--- config.mk ---
export PLATFORM = asap7
export DESIGN_NAME = fp_det_scheduler
export DESIGN_NICKNAME = d
export VERILOG_FILES = /design/src/rtl/fp_det_pkg.sv /design/src/rtl/det_sync_fifo.sv /design/src/rtl/fp_det_scheduler.sv
export SDC_FILE = /design/constraint.sdc
export NUM_CORES = 1
export LEC_CHECK = 0
export ABC_CLOCK_PERIOD_IN_PS = 680
export BUFFER_PORTS_ARGS = -buffer_cell BUFx4_ASAP7_75t_R
export CAP_MARGIN = 0
export CORE_MARGIN = 1
export CORE_UTILIZATION = 64
export CORNER = TC
export DETAILED_ROUTE_END_ITERATION = 6
export PLACE_DENSITY = 0.86
export SLEW_MARGIN = 20
export SYNTH_ARGS = -nofsm -noshare
export SYNTH_HDL_FRONTEND = slang
export SYNTH_HIERARCHICAL = 1
export SYNTH_MINIMUM_KEEP_SIZE = 0
export SYNTH_SLANG_ARGS = --single-unit
export TNS_END_PERCENT = 20
--- constraint.sdc ---
# times in ps, capacitances in fF
create_clock -name clk -period 680 [get_ports clk]
set_input_delay 34 -clock clk [delete_from_list [all_inputs] [get_ports clk]]
set_output_delay 34 -clock clk [all_outputs]
set_load 1 [all_outputs]
--- src/rtl/fp_det_pkg.sv ---
// Shared constants for the determinant job scheduler: opcodes, enqueue return codes, dispatch states.
// Latency: n/a (package only).
// Backpressure: n/a (package only).
package fp_det_pkg;

    // Custom-instruction opcodes carried in datab[31:30]
    localparam logic [1:0] OP_STATUS   = 2'b00;
    localparam logic [1:0] OP_ENQUEUE  = 2'b01;
    localparam logic [1:0] OP_FLUSH    = 2'b10;
    localparam logic [1:0] OP_RESERVED = 2'b11;

    // Enqueue return codes
    localparam logic [31:0] ENQ_OK      = 32'd0;
    localparam logic [31:0] ENQ_FULL    = 32'd1;
    localparam logic [31:0] ENQ_BAD_DIM = 32'd2;

    localparam logic [31:0] RESERVED_RESULT = 32'hFFFF_FFFF;

    // Dispatch FSM encoding
    typedef enum logic [1:0] {
        ST_IDLE  = 2'd0,
        ST_ISSUE = 2'd1,
        ST_RUN   = 2'd2
    } disp_state_t;

    // One pending job as stored in the job FIFO
    typedef struct packed {
        logic [23:0] base;
        logic [7:0]  dim;
    } job_t;

endpackage

--- src/rtl/det_sync_fifo.sv ---
// Single-clock FIFO with occupancy count and synchronous clear; head is visible combinationally.
// Latency: a push is visible at the head the cycle after it is written.
// Backpressure: push ignored when full, pop ignored when empty; push+pop in one cycle keeps count.
//
// Ports: clk, reset (sync, active-high), clear (drop all entries), push/push_data,
//        pop, head (oldest entry), count ($clog2(DEPTH)+1 bits), full, empty.
module det_sync_fifo #(
    parameter int WIDTH = 32,
    parameter int DEPTH = 4
) (
    input  logic                       clk,
    input  logic                       reset,
    input  logic                       clear,
    input  logic                       push,
    input  logic [WIDTH-1:0]           push_data,
    input  logic                       pop,
    output logic [WIDTH-1:0]           head,
    output logic [$clog2(DEPTH):0]     count,
    output logic                       full,
    output logic                       empty
);
    localparam int PW = $clog2(DEPTH);
    localparam int CW = $clog2(DEPTH) + 1;

    logic [WIDTH-1:0] mem [DEPTH];
    logic [PW-1:0]    wr_ptr;
    logic [PW-1:0]    rd_ptr;
    logic             do_push;
    logic             do_pop;

    assign full    = (count == CW'(DEPTH));
    assign empty   = (count == '0);
    assign do_push = push && !full;
    assign do_pop  = pop && !empty;
    assign head    = mem[rd_ptr];

    always_ff @(posedge clk) begin
        if (do_push) begin
            mem[wr_ptr] <= push_data;
        end
    end

    // Clear wins over push/pop. A pop in the clear cycle has already
    // delivered its head to the consumer, so dropping it here is correct.
    always_ff @(posedge clk) begin
        if (reset || clear) begin
            wr_ptr <= '0;
            rd_ptr <= '0;
            count  <= '0;
        end else begin
            if (do_push) begin
                wr_ptr <= wr_ptr + PW'(1);
            end
            if (do_pop) begin
                rd_ptr <= rd_ptr + PW'(1);
            end
            count <= count + CW'(do_push) - CW'(do_pop);
        end
    end

endmodule

--- src/rtl/fp_det_scheduler.sv ---
// Queues determinant jobs from a custom instruction, dispatches them one at a time to the engine, buffers results.
// Latency: done 1 cycle after start; eng_start 2 cycles after an enqueue into an idle scheduler; readdata 1 cycle after read.
// Backpressure: enqueue refused (code 1) when the job FIFO is full; dispatch held while no result slot is free.
//
// Ports: clk/reset; clk_en, start, dataa, datab -> done, result (custom instruction);
//        eng_start, eng_base, eng_dim <- eng_done, eng_result (engine handshake);
//        result_read -> result_readdata (Avalon pop); irq (result FIFO non-empty).
module fp_det_scheduler
    import fp_det_pkg::*;
#(
    parameter int          JOB_DEPTH         = 4,
    parameter logic [7:0]  DEFAULT_DIMENSION = 8'd16,
    parameter logic [7:0]  MAX_DIMENSION     = 8'd32
) (
    input  logic        clk,
    input  logic        reset,
    input  logic        clk_en,
    input  logic        start,
    input  logic [31:0] dataa,
    input  logic [31:0] datab,
    output logic        done,
    output logic [31:0] result,
    output logic        eng_start,
    output logic [23:0] eng_base,
    output logic [7:0]  eng_dim,
    input  logic        eng_done,
    input  logic [31:0] eng_result,
    input  logic        result_read,
    output logic [31:0] result_readdata,
    output logic        irq
);
    localparam int CW = $clog2(JOB_DEPTH) + 1;

    disp_state_t   state;
    logic          ci_fire;
    logic [1:0]    opcode;
    logic [7:0]    enq_dim;
    logic          dim_ok;
    logic          busy;
    logic [31:0]   ci_result;

    logic          job_push;
    logic          job_clear;
    logic          issue_pop;
    job_t          job_in;
    logic [31:0]   job_head_dat;
    job_t          job_head;
    logic [CW-1:0] job_count;
    logic          job_full;
    logic          job_empty;

    logic          res_push;
    logic          res_pop;
    logic [31:0]   res_head;
    logic [CW-1:0] res_count;
    logic          res_full;
    logic          res_empty;

    logic          unused_bits;
    assign unused_bits = ^{dataa[31:24], datab[29:8]};

    assign ci_fire  = start && clk_en;
    assign opcode   = datab[31:30];
    assign enq_dim  = (datab[7:0] == 8'd0) ? DEFAULT_DIMENSION : datab[7:0];
    assign dim_ok   = (enq_dim >= 8'd2) && (enq_dim <= MAX_DIMENSION);
    assign busy     = (state != ST_IDLE);

    assign job_in    = '{base: dataa[23:0], dim: enq_dim};
    assign job_head  = job_t'(job_head_dat);
    assign job_push  = ci_fire && (opcode == OP_ENQUEUE) && !job_full && dim_ok;
    assign job_clear = ci_fire && (opcode == OP_FLUSH);
    // A flush can land in the same cycle IDLE->ISSUE was decided, so ISSUE
    // may find the queue already empty; only pop when there is a job.
    assign issue_pop = (state == ST_ISSUE) && !job_empty;

    // eng_done only counts while a job is actually running.
    assign res_push = (state == ST_RUN) && eng_done;
    assign res_pop  = result_read && !res_empty;

    det_sync_fifo #(.WIDTH(32), .DEPTH(JOB_DEPTH)) u_job_fifo (
        .clk       (clk),
        .reset     (reset),
        .clear     (job_clear),
        .push      (job_push),
        .push_data (job_in),
        .pop       (issue_pop),
        .head      (job_head_dat),
        .count     (job_count),
        .full      (job_full),
        .empty     (job_empty)
    );

    det_sync_fifo #(.WIDTH(32), .DEPTH(JOB_DEPTH)) u_res_fifo (
        .clk       (clk),
        .reset     (reset),
        .clear     (1'b0),
        .push      (res_push),
        .push_data (eng_result),
        .pop       (res_pop),
        .head      (res_head),
        .count     (res_count),
        .full      (res_full),
        .empty     (res_empty)
    );

    // Custom-instruction response, registered below into result.
    always_comb begin
        ci_result = '0;
        case (opcode)
            OP_STATUS: begin
                ci_result = {16'd0, busy, 3'd0, 4'(job_count), 4'd0, 4'(res_count)};
            end
            OP_ENQUEUE: begin
                if (job_full) begin
                    ci_result = ENQ_FULL;
                end else if (!dim_ok) begin
                    ci_result = ENQ_BAD_DIM;
                end else begin
                    ci_result = ENQ_OK;
                end
            end
            OP_FLUSH: begin
                // A job popped by ISSUE this cycle still launches, so it is not counted as discarded.
                ci_result = 32'(job_count - CW'(issue_pop));
            end
            OP_RESERVED: begin
                ci_result = RESERVED_RESULT;
            end
            default: begin
                ci_result = RESERVED_RESULT;
            end
        endcase
    end

    always_ff @(posedge clk) begin
        if (reset) begin
            done   <= 1'b0;
            result <= '0;
        end else begin
            done   <= ci_fire;
            result <= ci_fire ? ci_result : '0;
        end
    end

    // Dispatch FSM. Leaving IDLE only while the result FIFO has a free slot
    // reserves that slot for the job: the result count cannot grow again
    // until this job's own eng_done, so that push always fits.
    always_ff @(posedge clk) begin
        if (reset) begin
            state     <= ST_IDLE;
            eng_start <= 1'b0;
            eng_base  <= '0;
            eng_dim   <= '0;
        end else begin
            eng_start <= 1'b0;
            case (state)
                ST_IDLE: begin
                    if (!job_empty && !res_full) begin
                        state <= ST_ISSUE;
                    end
                end
                ST_ISSUE: begin
                    if (issue_pop) begin
                        eng_base  <= job_head.base;
                        eng_dim   <= job_head.dim;
                        eng_start <= 1'b1;
                        state     <= ST_RUN;
                    end else begin
                        state <= ST_IDLE;
                    end
                end
                ST_RUN: begin
                    if (eng_done) begin
                        state <= ST_IDLE;
                    end
                end
                default: begin
                    state <= ST_IDLE;
                end
            endcase
        end
    end

    always_ff @(posedge clk) begin
        if (reset) begin
            result_readdata <= '0;
            irq             <= 1'b0;
        end else begin
            irq <= (res_count != '0);
            if (result_read) begin
                result_readdata <= res_empty ? '0 : res_head;
            end
        end
    end

endmodule

### After elaboration in Yosys (flattened, before gate mapping)

Memories as Yosys holds them, arrays and structs flattened. A register that Yosys moved wholly into a read port is not among the register bits.
Index checks and enable logic that the tools add are counted.

| cells by class | value |
|---|---|
| $add $sub $neg | 9 |
| multiply operators | 0 |
| divide/modulo/power cells | 0 |
| magnitude comparators | 2 |
| eq/ne operators | 9 |
| shift operators | 0 |
| mux-type cells | 16 |
| bitwise logic cells | 2 |
| reduce and logical (&&, ||, !) cells | 30 |

Operators with widths:

| operator | number |
|---|---|
| 32-bit case mux with 4 select lines | 1 |
| 32-bit two-way mux | 1 |
| 1-bit logical AND | 14 |
| 2-bit two-way mux | 7 |
| 2-bit by 1-bit adder with 2-bit output, second input constant | 4 |
| 8-bit by 2-bit >= comparator with 1-bit output, second input constant | 1 |
| 8-bit by 6-bit <= comparator with 1-bit output, second input constant | 1 |
| 8-bit logical NOT | 1 |
| 8-bit two-way mux | 1 |
| 3-bit by 1-bit adder with 3-bit output | 2 |
| 2-bit == test, second input constant | 3 |
| 3-bit == test, second input constant | 2 |
| 3-bit logical NOT | 2 |
| 2-bit case mux with 3 select lines | 1 |
| 3-bit by 1-bit subtractor with 3-bit output | 2 |
| 1-bit two-way mux | 5 |
| 2-bit by 1-bit == test with 1-bit output, second input constant | 2 |
| 1-bit logical NOT | 4 |
| 2-bit logical NOT | 2 |
| 2-bit != test, second input constant | 2 |
| 2-bit AND reduction | 2 |
| 2-bit OR reduction | 2 |
| 3-bit by 1-bit subtractor with 4-bit output | 1 |
| 3-bit nonzero test | 1 |
| 3 further kinds | 4 |

| storage, ports and cells | value |
|---|---|
| register bits after elaboration | 83 |
| latch bits | 0 |
| RAM bits | 256 |
| ROM bits | 0 |
| input bits | 102 |
| output and inout bits | 99 |
| logic and storage cells | 82 |
| memories kept | 2 |

Memories:

| name | depth | bits a word | read ports | clocked after Yosys merged registers in | write ports | line | text |
|---|---|---|---|---|---|---|---|
| u_job_fifo.mem | 4 | 32 | 1 | 1 | 1 | det_sync_fifo.sv:25 | `logic [WIDTH-1:0] mem [DEPTH];` |
| u_res_fifo.mem | 4 | 32 | 1 | 1 | 1 | det_sync_fifo.sv:25 |  |

### Depth between registers and ports, before layout

Gate-level depths: netlist of the first run.

| logic depth | value |
|---|---|
| depth after elaboration | 8 |
| gate-level depth with buffers | 13 |
| depth with buffers taken out | 11 |

### Cells and area by module

The synthesis of the first run kept the hierarchy.

By module, submodules not included:

| module | instances | cells each | area an instance (um^2) | seq. area each (um^2) |
|---|---|---|---|---|
| det_sync_fifo | 2 | 754 | 93.676 | 39.949 |
| fp_det_scheduler | 1 | 430 | 51.103 | 22.453 |

### Least setup slack after synthesis of the first run

Ideal clock, no wire load.

| path | value |
|---|---|
| kind | reg-to-reg |
| start | register u_job_fifo.count[1] |
| end | register u_job_fifo.count[2] |
| setup time | 17.6 ps |
| arrival time | 375.0 ps |
| data required time | 662.4 ps |
| path slack | 287.4 ps |
| cell stages (with the launch flop) | 13 |
| path buffers | 1 |
| clock period less this slack | 392.6 ps |
| path through | DFFHQNx1 NAND2x2 NOR2x1 INVx1 AND4x1 AND3x1 BUFx3 XOR2x2 AND2x2 FAx1 XNOR2x2 XNOR2x2 AND2x2 |

| on the way | value |
|---|---|
| word-level cells in the longest chain between the ends | 7 |
| elaborated cells between the ends (all ways) | 11 |
| classes of those cells | add/sub: 2; eq/ne: 1; reduce/logical: 8 |

Ends and longest elaborated chain:

| element | line | text |
|---|---|---|
| start: declaration | det_sync_fifo.sv:18 | `output logic [$clog2(DEPTH):0] count,` |
| start signal: assignment | det_sync_fifo.sv:57 | `count <= count + CW'(do_push) - CW'(do_pop);` |
| 3-bit == test | det_sync_fifo.sv:31 | `assign full = (count == CW'(DEPTH));` |
| via job_full | fp_det_scheduler.sv:49 | `logic job_full;` |
| 1-bit logical NOT | fp_det_scheduler.sv:70 | `assign job_push = ci_fire && (opcode == OP_ENQUEUE) && !job_full && dim_ok;` |
| 1-bit logical AND (2 in a row) | fp_det_scheduler.sv:70 |  |
| via job_push | fp_det_scheduler.sv:42 | `logic job_push;` |
| 1-bit logical AND | det_sync_fifo.sv:33 | `assign do_push = push && !full;` |
| 3-bit by 1-bit adder with 3-bit output | det_sync_fifo.sv:57 |  |
| 3-bit by 1-bit subtractor with 3-bit output | det_sync_fifo.sv:57 |  |

The timed path passes the listed nets, and every way through them passes these cells.
A chain may end at the register's enable or synchronous reset.

### Final worst setup path of the first run

| path | value |
|---|---|
| start | register u_job_fifo.count[1] |
| end | memory u_job_fifo.mem[1][23] |

| on the way | value |
|---|---|
| word-level cells in the longest chain between the ends | 7 |

Ends and longest elaborated chain:

| element | line | text |
|---|---|---|
| 3-bit == test | det_sync_fifo.sv:31 |  |
| via job_full | fp_det_scheduler.sv:49 |  |
| 1-bit logical NOT | fp_det_scheduler.sv:70 |  |
| 1-bit logical AND (2 in a row) | fp_det_scheduler.sv:70 |  |
| via job_push | fp_det_scheduler.sv:42 |  |
| 1-bit logical AND | det_sync_fifo.sv:33 |  |
| 1-bit two-way mux | det_sync_fifo.sv:38 | `if (do_push) begin` |
| 1-bit two-way mux (not written as such) | det_sync_fifo.sv:39 | `mem[wr_ptr] <= push_data;` |
| end: declaration | det_sync_fifo.sv:25 |  |

The timed path passes the listed nets, and every way through them passes these cells.

==> run summary, run 1 <==
The cell that appears most often on the critical path is NAND2x2. Wires add up to 5.05 mm. Of the available clock period, the critical path in the final layout requires 0.747. The via count of the first global-routing pass came out at 16500. The number of buffer cells added on primary ports is 170. Across the routed clock network, the largest skew measured is 9.66 ps. The run finished with clean final reports. The classification of the worst setup path is reg -> reg. The remaining number of nets flagged by the antenna check after routing came out at 0. The required time at the endpoint of the critical path came out at 772 ps.

The final-report max-slew violation count came out at 0. The share of Yosys cell area claimed by the top area cell type came out at 0.429. The final-report hold violation count is 0. The antenna cell count is 0.

After synthesis the netlist holds a flip-flop and latch count of 351. The final count of negative-setup-slack endpoints came out at 0. The placed instances occupy a cell area of 245 um2. The first global-routing pass estimated 7.97 mm of wire. The most common flop cell mapped by yosys is DFFHQNx1.

Clock latency on the worst-skew pair, taken at its later pin, is 104 ps. The M2 wire length came out at 1.75 mm. The I/O pin count is 201. The horizontal die dimension is 21.3 um. The least setup slack across all paths after layout is 172 ps.

The die covers 454 um2. The depth of the most critical reg-to-reg path came out at 8. The post-route setup TNS came out at 0 ps. The peak supply drop came out at 1.66 mV. The number of distinct standard cells referenced by the synthesized netlist came out at 33. The endpoint arrival time on the critical path is 600 ps.

The number of buffer and inverter stages on the critical path came out at 1. Max-cap violations in this run came to 0. The worst setup path is captured at a flip-flop. STA classifies the critical path startpoint as a flip-flop. The initial cell density of the core is 0.647.

The highest layer touched by signal routing is M5. The startpoint identified for the worst hold timing path is start. The detailed-routing iteration count for the pre-antenna-repair pass came out at 4. By area the synthesized netlist is led by DFFHQNx1, AO21x1, AND3x1. The slowest stage of the critical path belongs to the cell OA211x2. By count the netlist is led by DFFHQNx1, INVx1, AO21x1.

The floorplan row count is 71. TritonCTS built the clock tree. The cell area after synthesis is 238 um2. Clock tree synthesis selected as its root buffer the cell BUFx4. Synthesis handed over a netlist of 1938 instances.

The DRC marker count from the first detailed-route iteration is 438. The relative slew slack is 0.196. Counting every sink on the clock net gives 351. The register area share after synthesis is 0.429.

The actual transition at the worst max-transition pin came out at 257 ps. The register-to-register setup slack is 172 ps. After the last flow step, the layout net total stands at 2373.

TritonCTS created 41 clock buffers. Post-CTS timing repair inserted 0 buffers for setup. The critical path goes through NAND2x2 -> NOR2x1 -> INVx1 -> AND4x1 -> AND3x1 -> OA211x2 -> NAND2x2 -> AO21x2.

The total vias in the final route is 17600. The global route total overflow is 0. The dominant delay contributor by cell family on the critical path is simple AND/OR/NAND/NOR gates. The top fanout value on the critical path came out at 35.

The growth of design area from synthesis to finish is 15.6%. After detailed routing, the average wire length per cell comes to 2.07 um. The core outline area is 369 um2.

The design draws 1.34 mW. The achievable clock frequency came out at 1.97 GHz. The power per cell area is 4840 nW/um2.

The share of flip-flops with an asynchronous set or reset came out at 0. The die span in y came out at 21.3 um. The number of instances on the worst hold path is 4. The routed design uses 525 um of M4 wire. Across all hold checks on the routed design, the worst slack comes to 9.86 ps. The routed design could run at a clock period as short as 508 ps.

Detailed placement ended at an HPWL of 2.77 mm. The number of H-tree levels came out at 2. The largest net degree at the start of global routing is 75.

The routed wire length on M3 is 2.60 mm. The total area of multi-input combinational cells is 106 um2. Yosys printed 34 warnings.

The maximum single-stage delay on the critical path is 101 ps. The remaining routing DRC violations is 0. Clock-pin slew was measured on the worst setup and hold paths at 15 ps. The pre-CTS setup slack is 196 ps. In this run the worst hold path is classified as in -> reg. Dividing the synthesized area by the synthesized cell count gives 0.123 um2. The worst hold path terminates at done.

The final standard cell area without fillers came out at 276 um2. The layout cell share with drive strength beyond 1 is 0.389. The endpoint of the worst-slack reg-to-reg timing path is u_job_fifo/mem[1][23]. The filler cell count in the final layout is 1673.

The analysis attributes to cell leakage a power of 291 nW. The area taken by flip-flops and latches is 102 um2. The post-detailed-route via-to-cell ratio came out at 7.20.

The global-route usage over all layers came out at 0.132. Setup repair after global routing left no endpoint under its margin. The final weighted congestion of routability-driven global placement is 0.564. The clock passes through at most 3 buffers. The synthesized design spends more area on one cell type than any other, namely DFFHQNx1. The startpoint identified for the worst register-to-register timing path is u_job_fifo/count[1].

In the post-synthesis netlist, the cell with the most instances is DFFHQNx1.
-- worst max path at each step --
| stage | from | endpoint | slack [ps] | cells past startpoint |
|---|---|---|---|---|
| 5_1_grt | u_job_fifo/count[1] | u_job_fifo/mem[1][23] | 161 | 8 |
| 4_1_cts | u_job_fifo/count[1] | u_job_fifo/mem[1][23] | 189 | 8 |
| 6_report | u_job_fifo/count[1] | u_job_fifo/mem[1][23] | 172 | 8 |
| 3_3_place_gp | u_job_fifo/count[1] | u_job_fifo/mem[1][14] | 205 | 8 |
| 3_5_place_dp | u_job_fifo/count[1] | u_job_fifo/mem[1][19] | 196 | 8 |
| 2_1_floorplan | u_job_fifo/count[1] | u_job_fifo/count[2] | 287 | 12 |
-- worst reg2reg max path: stages, from the launching register on --
cell	delay, ps
DFFHQNx1	79
NAND2x2	32
NOR2x1	25
INVx1	19
AND4x1	32
AND3x1	53
OA211x2	102
NAND2x2	96
AO21x2	58
-- layout by cell type (no fill, tap or decap), types with 3 or more instances in the layout --
master / instances
BUFx24: 3
OA211x2: 108
INVx1: 295
OAI21x1: 3
TIELOx1: 3
BUFx10: 3
OR4x1: 6
XNOR2x2: 6
AO21x2: 116
INVx2: 4
BUFx8: 36
NOR2x1: 169
AO21x1: 245
BUFx4f: 13
OR3x1: 12
XOR2x2: 4
OR2x2: 3
AND3x1: 176
NAND2x1: 138
AND4x1: 3
NAND2x2: 6
AND2x2: 12
BUFx2: 282
BUFx3: 15
DFFHQNx1: 349
BUFx4: 175
AOI21x1: 3
OA21x2: 98
-- per-stage QoR --
stage | utilization | std cells
after floorplan | - | 1940
after global placement | 0.664 | 2100
after detailed placement | 0.664 | 2100
after CTS | 0.745 | 2426
after global routing | 0.748 | 2443
final | 0.748 | 2443
-- repair_timing --
item | CTS | global route
resized for setup | 0 | 0
endpoints found under the hold margin | 285 | 18
hold buffers | 251 | 17
-- final cells by class --
class,instances,share of cell area
Tap cell,142,0.0150
Sequential cell,351,0.371
Tie cell,3,0.000476
Clock buffer,74,0.0409
Inverter,300,0.0479
Timing Repair Buffer,455,0.140
Multi-Input combinational cell,1117,0.384
Clock inverter,1,0.000264
-- per-layer routing --
metal,up-vias,track usage
M3,1218,0.290
M6,0,0
M5,0,0.0339
M4,184,0.0258
M2,9255,0.289
M1,6923,-
M7,-,0
-- power breakdown --
part,internal [mW],switching (mW),leakage (nW)
Clock,0.309,0.220,15.1
Combinational,0.0938,0.0486,199
Sequential,0.648,0.0175,76.7
-- state kept, by name, summed over array words and instances, names as in the netlist, 2 cells and up, named ones only --
| register | flops |
|---|---|
| u_job_fifo/wr_ptr | 2 |
| eng_dim | 8 |
| u_job_fifo/mem | 128 |
| eng_base | 24 |
| u_res_fifo/wr_ptr | 2 |
| result | 8 |
| u_res_fifo/rd_ptr | 2 |
| u_job_fifo/count | 3 |
| u_res_fifo/mem | 128 |
| u_res_fifo/count | 3 |
| result_readdata | 32 |
| state | 2 |
| u_job_fifo/rd_ptr | 2 |
-- kinds of logic after synthesis --
logic type                 after synthesis  synth area share
AOI/OAI and AO/OA                      574             0.238
adders and majority gates                2           0.00171
xor gates and xnor gates                11           0.00746
DFF                                    351             0.429
and+or+nand+nor                        530             0.197
other                                    1          0.000183
buffers and inverters                  469             0.126
(Power assumes the default switching activity.)
==> run 2: changes to the inputs <==
--- a/config.mk
+++ b/config.mk
@@ -5,14 +5,14 @@
 export SDC_FILE = /design/constraint.sdc
 export NUM_CORES = 1
 export LEC_CHECK = 0
-export ABC_CLOCK_PERIOD_IN_PS = 680
+export ABC_CLOCK_PERIOD_IN_PS = 420
 export BUFFER_PORTS_ARGS = -buffer_cell BUFx4_ASAP7_75t_R
 export CAP_MARGIN = 0
 export CORE_MARGIN = 1
-export CORE_UTILIZATION = 64
+export CORE_UTILIZATION = 54
 export CORNER = TC
 export DETAILED_ROUTE_END_ITERATION = 6
-export PLACE_DENSITY = 0.86
+export PLACE_DENSITY = 0.78
 export SLEW_MARGIN = 20
 export SYNTH_ARGS = -nofsm -noshare
 export SYNTH_HDL_FRONTEND = slang
==> constraint.sdc (replaced) <==
# times in ps, capacitances in fF
create_clock -name clk -period 420 [get_ports clk]
set_input_delay 21 -clock clk [delete_from_list [all_inputs] [get_ports clk]]
set_output_delay 21 -clock clk [all_outputs]
set_load 1 [all_outputs]
==> run summary, run 2 (synthesis results as in run 1) <==
The flow ran to the end, and the final reports show no timing, DRC or antenna violations. The area taken by flip-flops and latches came out at 102 um2 (about the same). The number of setup buffers added after CTS came out at 0 (unchanged). The M3 track demand over resource is 0.236 (-0.0536). The depth of the most critical reg-to-reg path came out at 9 (+1).

In this run the clock root is driven by a BUFx4. The sum of net half-perimeters after detailed placement came out at 2.89 mm (+4.3%). The required time at the endpoint of the critical path was 512 ps (-260 ps). M2 is the most crowded layer.

The fraction of M2 tracks used by global routing came out at 0.246 (-0.0429). The final routed wirelength across all metal layers is 4.93 mm (-2.2%). The critical path is of the reg -> reg type. The largest buffer count on any clock path is 3 (unchanged). The number of nets in the final layout came out at 2413 (+1.7%). The nature of the critical path endpoint is a flip-flop.

STA classifies the critical path startpoint as a flip-flop. In this run the critical register-to-register path is captured at u_job_fifo/mem[2][27]. The floorplan row count came out at 77 (+8.5%). The post-detailed-route via-to-cell ratio is 6.92 (-3.8%). The I/O pin count is 201 (unchanged). The average routed wire per standard cell is 1.98 um (-4.1%).

The pre-CTS setup slack came out at 14.8 ps (-181 ps). The reported leakage power came out at 296 nW (+1.7%). The achievable clock frequency came to 2.46 GHz (+25%).

The largest net degree at the start of global routing is 129 (+72%). The final-report max-slew violation count came out at 0 (unchanged). The final-report hold violation count came out at 0 (unchanged). The die span in y is 23.0 um (+8.0%). The most common cell after layout, fill and taps aside is DFFHQNx1. The least setup slack across all paths after layout came out at 13.5 ps (-159 ps).

The number of buffer cells added on primary ports came out at 170 (unchanged). The growth of design area from synthesis to finish is 16.6%. The post-route fraction of the period consumed by the critical path was 0.968 (+0.221). Leaving out fill and tap cells, the most frequent cells in the layout are DFFHQNx1, BUFx2, INVx1. The insertion delay of the later-clocked pin in the worst-skew pair came to 101 ps (-3 ps). The initial cell density of the core is 0.547 (-0.0996). The remaining routing DRC violations came out at 0 (unchanged).

The power per cell area came out at 7360 nW/um2 (+52%). The final weighted congestion of routability-driven global placement came to 0.579 (+2.7%). The largest registers in the layout are u_job_fifo/mem (128), u_res_fifo/mem (128), result_readdata (32). The core outline area is 436 um2 (+18%).

The total area of multi-input combinational cells came out at 106 um2 (unchanged). The time the worst path needs with I/O delays and setup is 406 ps (-101 ps). The top fanout value on the critical path is 32 (-8.6%). The global route total overflow is 0 (unchanged).

The peak supply drop came out at 3.37 mV (+100%). The clock sink total was 351 (unchanged). The M4 usage is 0.0268 (+0.000996). The filler cell count in the final layout came out at 2097 (+25%). The register-to-register setup slack came out at 14 ps (-159 ps). The worst hold path terminates at result[10]. The startpoint of the tightest hold check path is datab[31]. TritonCTS built the clock tree. The post-route setup TNS is 0 ps (unchanged). Setup repair after global routing left no endpoint under its margin. The number of instances on the worst hold path came out at 5 (+1).

The number of H-tree levels is 2 (unchanged). The detailed-routing iteration count for the pre-antenna-repair pass came out at 4 (unchanged). The global-route usage over all layers came to 0.110 (-0.0215). The DRC marker count from the first detailed-route iteration is 341 (-22%).

The overall die area is 530 um2 (+17%). In this run the worst setup path begins at u_job_fifo/count[1]. The clock-pin slew on the worst setup and hold paths came out at 16 ps (about the same). The worst clock skew is 8.20 ps (-1.45 ps). The relative slew slack came to 0.431 (+0.235). The remaining number of nets flagged by the antenna check after routing is 0 (unchanged).

The launching point of the worst reg2reg path is u_job_fifo/count[1]. The reported max-cap violation count came out at 0 (unchanged). The total clock buffers created by CTS is 41 (unchanged). The total vias in the final route is 17200 (-1.9%). The via count of the first global-routing pass came to 16300 (-1.4%). The endpoint arrival time on the critical path is 499 ps (-101 ps). The antenna cell count came out at 0 (unchanged).

The horizontal die dimension is 23.0 um (+8.0%). The actual transition at the worst max-transition pin is 182 ps (-75.1 ps). The type of the most critical hold path is in -> reg. The global-route wire length before repair is 7.81 mm (-2.0%). The layout cell share with drive strength beyond 1 was 0.398 (+0.00985). The final count of negative-setup-slack endpoints came out at 0 (unchanged).
==> run 2: worst max-delay path, stage by stage (launching register included) <==
cell	delay (ps)
DFFHQNx2	79
NAND2x2	29
NOR2x1	24
INVx1	17
AND4x1	32
AND3x1	30
BUFx3	29
OA211x2	54
NAND2x2	59
AO21x1	37
==> run 2: timing repair <==
| item | in CTS | in global routing |
|---|---|---|
| hold buffers | 280 | 8 |
| setup endpoints to repair | 0 | 29 |
| endpoints found under the hold margin | 296 | 8 |
| gates resized for setup | 0 | 1 |
==> run 2: layer usage <==
layer  up-vias  wire [um]
M2        9083       1820
M1        6998          -
M3         988       2480
M4         173        455
M5           0        174
M7           -          0
M6           0          0
==> run 2: how the worst max path moves through the flow <==
stage / endpoint / slack [ps]
final: u_job_fifo/mem[2][27] / 14
after global routing: u_job_fifo/mem[1][8] / 5
after CTS: u_job_fifo/mem[1][3] / 9
after detailed placement: u_job_fifo/mem[1][27] / 15
after global placement: u_job_fifo/mem[1][11] / 18
after floorplan: u_job_fifo/count[2] / 27
==> run 2: where the power goes <==
part	switching, mW	internal (mW)
Clock	0.342	0.395
Combinational	0.0792	0.155
Sequential	0.0279	1.05
==> run 2: final cells by class <==
cell class / count / area share
Multi-Input combinational cell: 1117 / 0.381
Tie cell: 3 / 0.000472
Sequential cell: 351 / 0.368
Inverter: 300 / 0.0475
Clock inverter: 2 / 0.000524
Clock buffer: 69 / 0.0332
Timing Repair Buffer: 495 / 0.152
Tap cell: 154 / 0.0161
==> run 2: metrics by stage <==
step / hold WS (ps) / std cells / total power, mW / utilization / instance area, um2
floorplan: 28.3 / 1940 / 1.26 / - / 239
global placement: 56.5 / 2132 / 1.30 / 0.569 / 248
detailed placement: 56.7 / 2132 / 1.30 / 0.569 / 248
CTS: 0.759 / 2483 / 2.05 / 0.637 / 277
global route: 0.129 / 2491 / 2.09 / 0.638 / 278
finish: 6.80 / 2491 / 2.05 / 0.638 / 278
